$ cat src/rtl/spi_flash_reader.sv
`default_nettype none
// spi_flash_reader: SPI mode-0 master that issues READ (0x03) plus a 24-bit
// address and streams returned bytes out on a valid/ready port.
module spi_flash_reader #(
    parameter int CLK_DIV = 2,
    parameter int LEN_W   = 16,
    parameter int SS_IDLE = 4
) (
    input  logic             i_clk,
    input  logic             i_rst_n,
    input  logic             i_start,
    input  logic [23:0]      i_addr,
    input  logic [LEN_W-1:0] i_len,
    output logic             o_busy,
    output logic             o_done,
    output logic [7:0]       o_data,
    output logic             o_valid,
    input  logic             i_ready,
    output logic             o_flash_ss,
    output logic             o_flash_sck,
    output logic             o_flash_mosi,
    input  logic             i_flash_miso
);
    localparam int DIV_W = $clog2(CLK_DIV) + 1;
    localparam int GAP_W = $clog2(SS_IDLE) + 1;

    typedef enum logic [2:0] {
        S_IDLE, S_CMD, S_ADDR, S_DATA, S_HOLD, S_TAIL, S_GAP
    } state_t;

    state_t             r_state;
    state_t             w_state_nxt;
    logic [DIV_W-1:0]   r_div;
    logic               r_sck;
    logic               r_ss;
    logic               r_busy;
    logic               r_done;
    logic [31:0]        r_tx;
    logic [4:0]         r_bit;
    logic [6:0]         r_shift;
    logic [LEN_W-1:0]   r_len;
    logic [7:0]         r_data;
    logic               r_valid;
    logic [7:0]         r_pend;
    logic               r_pend_v;
    logic [GAP_W-1:0]   r_gap;

    logic               w_run;
    logic               w_tick;
    logic               w_rise;
    logic               w_fall;
    logic               w_byte;
    logic [7:0]         w_byte_val;
    logic               w_accept;
    logic               w_drained;
    logic               w_last;
    logic               w_bit_wrap;
    logic               w_launch;
    logic               w_zero_done;
    logic               w_ss_rise;
    logic               w_finish;

    assign w_run      = (r_state == S_CMD) || (r_state == S_ADDR) ||
                        (r_state == S_DATA) || (r_state == S_TAIL);
    assign w_tick     = w_run && (r_div == DIV_W'(CLK_DIV - 1));
    // TAIL only lets SCK fall; the following low half-period ends in SS rising
    assign w_rise     = w_tick && !r_sck && (r_state != S_TAIL);
    assign w_fall     = w_tick && r_sck;
    assign w_byte     = (r_state == S_DATA) && w_rise && (r_bit == 5'd7);
    assign w_byte_val = {r_shift, i_flash_miso};
    assign w_accept   = r_valid && i_ready;
    assign w_drained  = !r_valid || (i_ready && !r_pend_v);
    assign w_last     = (r_len == LEN_W'(1));
    assign w_bit_wrap = ((r_state == S_CMD)  && (r_bit == 5'd7))  ||
                        ((r_state == S_ADDR) && (r_bit == 5'd23)) ||
                        ((r_state == S_DATA) && (r_bit == 5'd7));

    always_comb begin
        w_state_nxt = r_state;
        w_launch    = 1'b0;
        w_zero_done = 1'b0;
        w_ss_rise   = 1'b0;
        w_finish    = 1'b0;
        case (r_state)
            S_IDLE: begin
                if (i_start) begin
                    if (i_len != '0) begin
                        w_launch    = 1'b1;
                        w_state_nxt = S_CMD;
                    end else begin
                        w_zero_done = 1'b1;
                    end
                end
            end
            S_CMD:  if (w_rise && r_bit == 5'd7)  w_state_nxt = S_ADDR;
            S_ADDR: if (w_rise && r_bit == 5'd23) w_state_nxt = S_DATA;
            S_DATA: begin
                if (w_byte && w_last)
                    w_state_nxt = S_TAIL;
                else if (w_fall && r_pend_v && !w_accept)
                    w_state_nxt = S_HOLD;
            end
            S_HOLD: if (w_accept) w_state_nxt = S_DATA;
            S_TAIL: begin
                if (w_tick && !r_sck) begin
                    w_ss_rise   = 1'b1;
                    w_state_nxt = S_GAP;
                end
            end
            S_GAP: begin
                if (r_gap == GAP_W'(SS_IDLE - 1) && w_drained) begin
                    w_finish    = 1'b1;
                    w_state_nxt = S_IDLE;
                end
            end
            default: w_state_nxt = S_IDLE;
        endcase
    end

    always_ff @(posedge i_clk or negedge i_rst_n) begin
        if (!i_rst_n) r_state <= S_IDLE;
        else          r_state <= w_state_nxt;
    end

    always_ff @(posedge i_clk or negedge i_rst_n) begin
        if (!i_rst_n) begin
            r_div    <= '0;
            r_sck    <= 1'b0;
            r_ss     <= 1'b1;
            r_busy   <= 1'b0;
            r_done   <= 1'b0;
            r_tx     <= '0;
            r_bit    <= '0;
            r_shift  <= '0;
            r_len    <= '0;
            r_data   <= '0;
            r_valid  <= 1'b0;
            r_pend   <= '0;
            r_pend_v <= 1'b0;
            r_gap    <= '0;
        end else begin
            r_done <= w_zero_done || w_finish;

            if (!w_run || w_tick) r_div <= '0;
            else                  r_div <= r_div + DIV_W'(1);

            if (w_rise)      r_sck <= 1'b1;
            else if (w_fall) r_sck <= 1'b0;

            if (w_launch)       r_ss <= 1'b0;
            else if (w_ss_rise) r_ss <= 1'b1;

            if (w_launch)      r_busy <= 1'b1;
            else if (w_finish) r_busy <= 1'b0;

            // Zeros shift in behind the address, so MOSI idles low during DATA
            if (w_launch)    r_tx <= {8'h03, i_addr};
            else if (w_fall) r_tx <= {r_tx[30:0], 1'b0};

            if (w_launch)    r_bit <= '0;
            else if (w_rise) r_bit <= w_bit_wrap ? 5'd0 : r_bit + 5'd1;

            if ((r_state == S_DATA) && w_rise) r_shift <= w_byte_val[6:0];

            if (w_launch)    r_len <= i_len;
            else if (w_byte) r_len <= r_len - LEN_W'(1);

            if (w_byte) begin
                if (!r_valid || i_ready) begin
                    r_data  <= w_byte_val;
                    r_valid <= 1'b1;
                end else begin
                    r_pend   <= w_byte_val;
                    r_pend_v <= 1'b1;
                end
            end else if (w_accept) begin
                if (r_pend_v) begin
                    r_data   <= r_pend;
                    r_pend_v <= 1'b0;
                end else begin
                    r_valid <= 1'b0;
                end
            end

            if (r_state != S_GAP)                  r_gap <= '0;
            else if (r_gap != GAP_W'(SS_IDLE - 1)) r_gap <= r_gap + GAP_W'(1);
        end
    end

    assign o_busy       = r_busy;
    assign o_done       = r_done;
    assign o_data       = r_data;
    assign o_valid      = r_valid;
    assign o_flash_ss   = r_ss;
    assign o_flash_sck  = r_sck;
    assign o_flash_mosi = r_tx[31];

endmodule
`default_nettype wire

$ cat config.mk
export PLATFORM = asap7
export DESIGN_NAME = spi_flash_reader
export DESIGN_NICKNAME = d
export VERILOG_FILES = /design/src/rtl/spi_flash_reader.sv
export SDC_FILE = /design/constraint.sdc
export NUM_CORES = 1
export LEC_CHECK = 0
export ABC_CLOCK_PERIOD_IN_PS = 300
export BUFFER_PORTS_ARGS = -buffer_cell BUFx2_ASAP7_75t_R
export CAP_MARGIN = 10
export CORE_MARGIN = 2
export CORE_UTILIZATION = 50
export CORNER = TC
export CTS_BUF_LIST = BUFx4_ASAP7_75t_R BUFx8_ASAP7_75t_R
export CTS_CLUSTER_DIAMETER = 20
export DETAILED_ROUTE_END_ITERATION = 8
export PLACE_DENSITY = 0.74
export SETUP_SLACK_MARGIN = 50.0
export SYNTH_ARGS = -nofsm -noshare
export SYNTH_HDL_FRONTEND = slang
export SYNTH_SLANG_ARGS = --single-unit
$ cat constraint.sdc
# times in ps, capacitances in fF
create_clock -name i_clk -period 300 [get_ports i_clk]
set_input_delay 45 -clock i_clk [delete_from_list [all_inputs] [get_ports i_clk]]
set_output_delay 45 -clock i_clk [all_outputs]
set_load 10 [all_outputs]
==> results of run 1 <==
-- per-stage QoR --
| step | worst slack [ps] | std cells | hold slack, ps | TNS [ps] | power, µW |
|---|---|---|---|---|---|
| 2_1_floorplan | 12.03 | 550 | 18.33 | 0 | 234.2 |
| 3_3_place_gp | -1.111 | 719 | 57.20 | -1.412 | 255.4 |
| 3_5_place_dp | -5.911 | 719 | 58.84 | -15.93 | 255.6 |
| 4_1_cts | 9.574 | 796 | 0.1088 | 0 | 451.9 |
| 5_1_grt | 0.5798 | 827 | 1.115 | 0 | 470.8 |
| 6_report | 3.803 | 827 | 5.977 | 0 | 454.3 |
-- worst max path at each step --
stage,cells after the start,slack (ps),to
final,7,4,r_state[0]
after global placement,7,-1,r_bit[3]
after CTS,6,10,r_state[0]
after detailed placement,8,-6,o_data[0]
after floorplan,6,12,r_state[1]
after global routing,7,0.6,r_state[0]
-- routing by layer --
metal  vias to the layer above  routed length, µm
M2                        3131                580
M1                        2084                  -
M4                          52                211
M5                           0                 64
M7                           -                  0
M3                         443                836
M6                           0                  0
-- synthesized netlist by cell type (all sizes together) (4+ instances only) --
cell,number
XNOR2,4
NOR3,4
AO21,32
OAI21,10
AO221,29
OR3,9
INV,70
NAND2,34
DFFASRHQN,90
OA21,14
OA211,17
BUF,24
AO32,6
AND2,10
OR4,10
AND3,31
NOR2,30
AND5,4
AND4,7
OAI22,5
AOI21,8
-- worst max-delay path, cell delays in order (launching register included) --
cell	delay (ps)
DFFASRHQNx1	70
BUFx6f	28
AND2x4	22
OR5x2	56
OAI21x1	23
NOR2x2	20
OR4x1	40
AOI22x1	16
-- state kept, by name (all words and copies together) (netlist names), 2 cells and up --
signal   cells
r_gap        3
r_bit        5
r_div        2
r_len       16
r_shift      7
r_tx        32
o_data       8
r_state      3
r_pend       8
-- kinds of logic (layout without fill, tap and decap cells) --
| family | count (synthesis) | in the layout | share of synthesized area [%] |
|---|---|---|---|
| AOI/OAI and AO/OA | 128 | 128 | 21.78 |
| xor gates and xnor gates | 4 | 4 | 0.9480 |
| buffers and inverters | 94 | 280 | 7.752 |
| DFF | 90 | 90 | 49.29 |
| other | 1 | 90 | 0.06320 |
| and+or+nand+nor | 144 | 151 | 20.16 |
-- layout make-up --
cell class	instances	area (µm²)	area share, %
sequential	90	34.12	34.89
clock buffer	9	0.9185	0.9393
timing repair buffer	194	19.32	19.76
multi-input combinational	283	32.95	33.70
inverter	70	3.251	3.325
tie	90	3.937	4.026
tap	84	2.449	2.505
clock inverter	7	0.8456	0.8648
-- what timing repair did --
action,CTS,global route
endpoints found under the hold margin,46,17
setup buffers,34,10
gates cloned,10,5
hold buffers,17,16
setup endpoints to repair,78,85
pin swaps,41,38
gates resized for setup,55,43
-- power breakdown --
part           internal [µW]  leakage [µW]  total, µW  switching (µW)
registers                211        0.0136        211           0.637
logic                   17.5        0.0839       45.0            27.4
clock network           66.5       0.00183        198             131
==> key figures, run 1 <==
Status
  – Status: completed

Route
  – Via/cell ratio: ~7
  – Number of routed nets with antenna violations: 0
  – Vias: 5710
  – Total wire length: 1692 µm
  – Iter 0 DRT Violations: 188
  – Pre-Repair DR Iteration Count: 4
  – Residual DRC count: 0
  – Routed wire length per instance: between 2 and 2.5 µm

Timing
  – RSZ-0062 raised after global routing: true
  – Max-slew violations: 0
  – Setup Viol. Count Final: 0
  – Clk_skew: around 5.6 ps
  – Relative slew slack: 67.43%
  – FMAX: about 3400 MHz
  – Worst Max-Slew Pin Slew: 104.2 ps
  – Fraction of the cycle the final worst path needs: 98.73%
  – Final Hold Fails: 0
  – Period minus WS final: ~300 ps

Clock tree
  – Total CTS buffers: 9
  – Worst-skew pair later-pin latency: ~68 ps
  – Clock Sinks: 90
  – Worst-case clock buffer depth: 2
  – H-tree Lvls: 3
  – Clock transition at path regs: roughly 30 ps
  – Clk root buf: BUFx4
  – CTS tree: built

Place
  – DPL Wire Length: roughly 1100 µm
  – Post-Place Cell Area: 83.21 µm²
  – Buffers added on ports: between 50 and 60
  – GPL Wtd Cong: around 0.57

Pwr
  – Lkg Pwr: between 0.09 and 0.1 µW
  – Power per Cell Area: between 4000 and 5000 mW/mm²
  – Max VDD drop: around 2500 µV

Critical path
  – Critical Path Start Type: register
  – Crit Path Max Fanout: 4
  – Required @ worst endpoint: approximately 350 ps
  – CP arrival: between 300 and 400 ps
  – Reg2Reg Setup Slack: roughly 3.8 ps
  – R2R cell count: 7
  – Critical Path Sink Type: register
  – Worst Setup SP: r_state[1]
  – Reg-to-Reg End: r_state[0]
  – Reg-to-reg critical path startpoint: r_state[1]
  – Crit path kind: reg -> reg

GRT
  – GR Overflow Total: 0
  – Vias in the first global route: ~5000
  – M3 Use GR: between 10% and 20%
  – Grt M2 use: a little under a fifth
  – Largest net degree at the start of global routing: 37
  – First-pass GRT wire length: approximately 2600 µm
  – GR Util M4: ~2%
  – Tot GR Track Use: under 10%
  – GRT busiest layer: M2

Layout
  – N_diodes: 0
  – Leading cell types in the layout, fill and taps excluded: DFFASRHQNx1, TIEHIx1, BUFx2, INVx1, BUFx3
  – Area grow syn2layout: 41.29%
  – Final-layout fill cell count: 580
  – Final instance area: a little under 100 µm²
  – # nets final: just under 800
  – Share of layout cells above drive strength 1: 40.92%
  – Final Core Density: 73.93%

Die
  – Die X: ~16 µm
  – Core footprint: between 100 and 150 µm²
  – Rows: 42
  – Starting density of the core: between 50% and 60%
  – I/O pin count: between 50 and 60
  – Chip Height: around 16 µm
  – Die area: approximately 250 µm²

Synth
  – Mean Syn Cell Area: 0.1501 µm²
  – Post-synth top flop: DFFASRHQNx1
  – Sequential share of the synthesized area: around 49%
  – Yosys warns: 1
  – Area contributors post-synth: DFFASRHQNx1, AO221x1, INVx1
  – Yosys top cell area share: just under 50%
  – Post-Synthesis Cells: roughly 460
  – Post-Syn Area: between 60 and 70 µm²
  – Async SR Flop Fraction: 100.0%
  – Seq cells post-synth: 90
  – Largest area contributor in the netlist: DFFASRHQNx1
  – Synth unique cells: 42

Worst hold path
  – Hold EP: r_len[5]
  – Hold WC Path Type: in -> reg
  – Min-delay src: i_len[5]
  – Hold Path Stages: 2

Run
  – Max Cap Viol: 0
(Power assumes the default switching activity.)
==> run 2, diff against run 1 <==
Settings changed: CTS_BUF_LIST BUFx4_ASAP7_75t_R BUFx8_ASAP7_75t_R to default.
==> run 2 against run 1 <==
Non-clock buffer count is 2 higher. Routed wire length decreased by 0.41%. Sequential cell count did not move. Critical endpoint is now r_state[1]. Largest power group is now clock. Fmax barely moved. Total power grew 5.9%. Utilization up 0.56 points. Worst hold slack improved by 0.21 ps. Combinational power is essentially flat. Clock-buffer cell count up 2. Worst setup slack hardly changed.
==> key figures, run 2 (same netlist as run 1, synthesis figures left out) <==
Status
  – Status: completed

Timing
  – FMAX: around 3400 MHz
  – Clk_skew: between 5 and 6 ps
  – Fraction of the cycle the final worst path needs: 98.75%
  – RSZ-0062 raised after global routing: true
  – Setup slack after layout: roughly 3.8 ps
  – Relative slew slack: about 68%
  – Setup Viol. Count Final: 0
  – Setup_tns: 0 ps
  – Final Hold Fails: 0
  – Worst Max-Slew Pin Slew: 103.1 ps
  – Max-slew violations: 0
  – Period minus WS final: 296.2 ps

Critical path
  – Worst path max stage delay: slightly below 70 ps
  – Crit path kind: reg -> reg
  – Cells along the critical path: AND5x2 -> AND5x2 -> AND4x2 -> NOR2x2 -> OR4x1 -> XNOR2x1
  – Slowest CP cell: DFFASRHQNx1
  – Critical Path Sink Type: register
  – CP arrival: 344 ps
  – Crit Path Max Fanout: 4
  – Top cell family by delay on the critical path: simple AND/OR/NAND/NOR gates
  – Critical Path Start Type: register
  – Crit path top cell by count: AND5x2
  – Buf/Inv on CP: 0
  – Required @ worst endpoint: roughly 350 ps

Pwr
  – Net Sw Frac: between 30 and 40%
  – Sequential Power Share: a little over two fifths
  – Clock power share: 46.7%
  – Power per Cell Area: roughly 4900 mW/mm²
  – Lkg Pwr: ~0.1 µW
  – Combinational group share of total power: a little under a tenth
  – Max VDD drop: about 2600 µV
  – Switching Power: 160.1 µW
  – P_int: roughly 320 µW

Layout
  – Final Core Density: approximately 74%
  – Leading cell types in the layout, fill and taps excluded: DFFASRHQNx1, TIEHIx1, BUFx2, INVx1, BUFx3
  – # nets final: between 700 and 800
  – Largest register FFs: 32
  – N_diodes: 0
  – Area grow syn2layout: 42.36%
  – Final instance area: ~100 µm²
  – Most flop-heavy register: r_tx
  – Largest regs: r_tx (32), r_len (16)
  – Share of layout cells above drive strength 1: approximately two fifths

Route
  – Vias: roughly 5700
  – Total wire length: 1685 µm
  – Via/cell ratio: roughly 6.9
  – Routed wire length per instance: 2.033 µm
  – Iter 0 DRT Violations: roughly 140
  – Pre-Repair DR Iteration Count: 4
  – Residual DRC count: 0
  – Number of routed nets with antenna violations: 0

GRT
  – Vias in the first global route: ~5000
  – GR Overflow Total: 0
  – Tot GR Track Use: ~7.9%
  – Largest net degree at the start of global routing: 37
  – First-pass GRT wire length: between 2000 and 3000 µm

Clock tree
  – Worst-case clock buffer depth: 2
  – Clock Sinks: 90
  – CTS tree: built
  – Total CTS buffers: 9
  – Clock transition at path regs: around 30 ps
  – Worst-skew pair later-pin latency: 67 ps
  – H-tree Lvls: 3
  – Clk root buf: BUFx4

Die
  – Chip Height: between 15 and 20 µm
  – Die X: 15.77 µm
  – Die area: ~250 µm²
  – Starting density of the core: 52.33%
  – Rows: 42
  – Core footprint: between 100 and 150 µm²
  – I/O pin count: 59

Place
  – Post-Place Cell Area: 83.21 µm²
  – Buffers added on ports: 58
  – GPL Wtd Cong: between 0.5 and 0.6
  – DPL Wire Length: between 1000 and 1500 µm
  – DP Worst Slack: -5.911 ps

Worst hold path
  – Hold WC Path Type: in -> reg

Run
  – Max Cap Viol: 0
-- run 2: cell count changes in the layout (fill, tap and decap cells not counted), sizes merged --
cell,before,now
BUF,203,207
INV,76,74
-- run 2: area by class of cell --
| class | instances | area [µm²] |
|---|---|---|
| clock buffer | 11 | 1.327 |
| clock inverter | 5 | 0.7290 |
| fill | 566 | 33.74 |
| inverter | 70 | 3.237 |
| multi-input combinational | 283 | 33.18 |
| sequential | 90 | 34.12 |
| tap | 84 | 2.449 |
| tie | 90 | 3.937 |
| timing repair buffer | 196 | 19.55 |
-- run 2: final timing paths --
kind,start,endpoint,slack [ps],cells after the start
max,r_len[13],r_state[1],4,6
max reg2reg,r_len[13],r_state[1],4,6
max in group asynchronous,i_rst_n,o_busy,187,4
min reg2reg,o_data[0],o_data[0],57,1
min,i_len[5],r_len[5],6,2
min in group asynchronous,i_rst_n,o_data[1],16,3
-- run 2: power by group through the flow --
stage | logic, µW | clock network, µW | registers (µW)
final | 45.0 | 225 | 211
after global routing | 47.5 | 239 | 211
after CTS | 40.8 | 226 | 211
after detailed placement | 36.8 | 0 | 219
after global placement | 36.6 | 0 | 219
after floorplan | 15.4 | 0 | 219
-- run 2: what timing repair did --
action | CTS | global route
hold buffers | 17 | 16
setup buffers | 34 | 11
gates resized for setup | 62 | 37
endpoints found under the setup margin | 78 | 85
endpoints found under the hold margin | 46 | 17
cloned | 11 | 5
pin swaps | 46 | 35
-- run 2: per-stage QoR --
| step | std cells | total power [µW] | hold WS, ps |
|---|---|---|---|
| after floorplan | 550 | 234.2 | 18.33 |
| after global placement | 719 | 255.4 | 57.20 |
| after detailed placement | 719 | 255.6 | 58.84 |
| after CTS | 797 | 478.0 | 0.2091 |
| after global routing | 829 | 497.5 | 0.9750 |
| final | 829 | 481.0 | 6.192 |
-- run 2: worst register-to-register path, stage delays in order (launching register included) --
cell         delay (ps)
DFFASRHQNx1          68
AND5x2               49
AND5x2               44
AND4x2               40
NOR2x2               17
OR4x1                43
XNOR2x1              16
-- run 2: layer usage --
metal	global-route usage [%]	part of all wire (%)	routed length, µm	vias up
M1	-	-	-	2088
M2	18.85	34	568	3132
M3	15.34	51	855	459
M4	1.927	12	202	52
M5	2.417	3.5	59	0
M6	0	0	0	0
M7	0	0	0	-
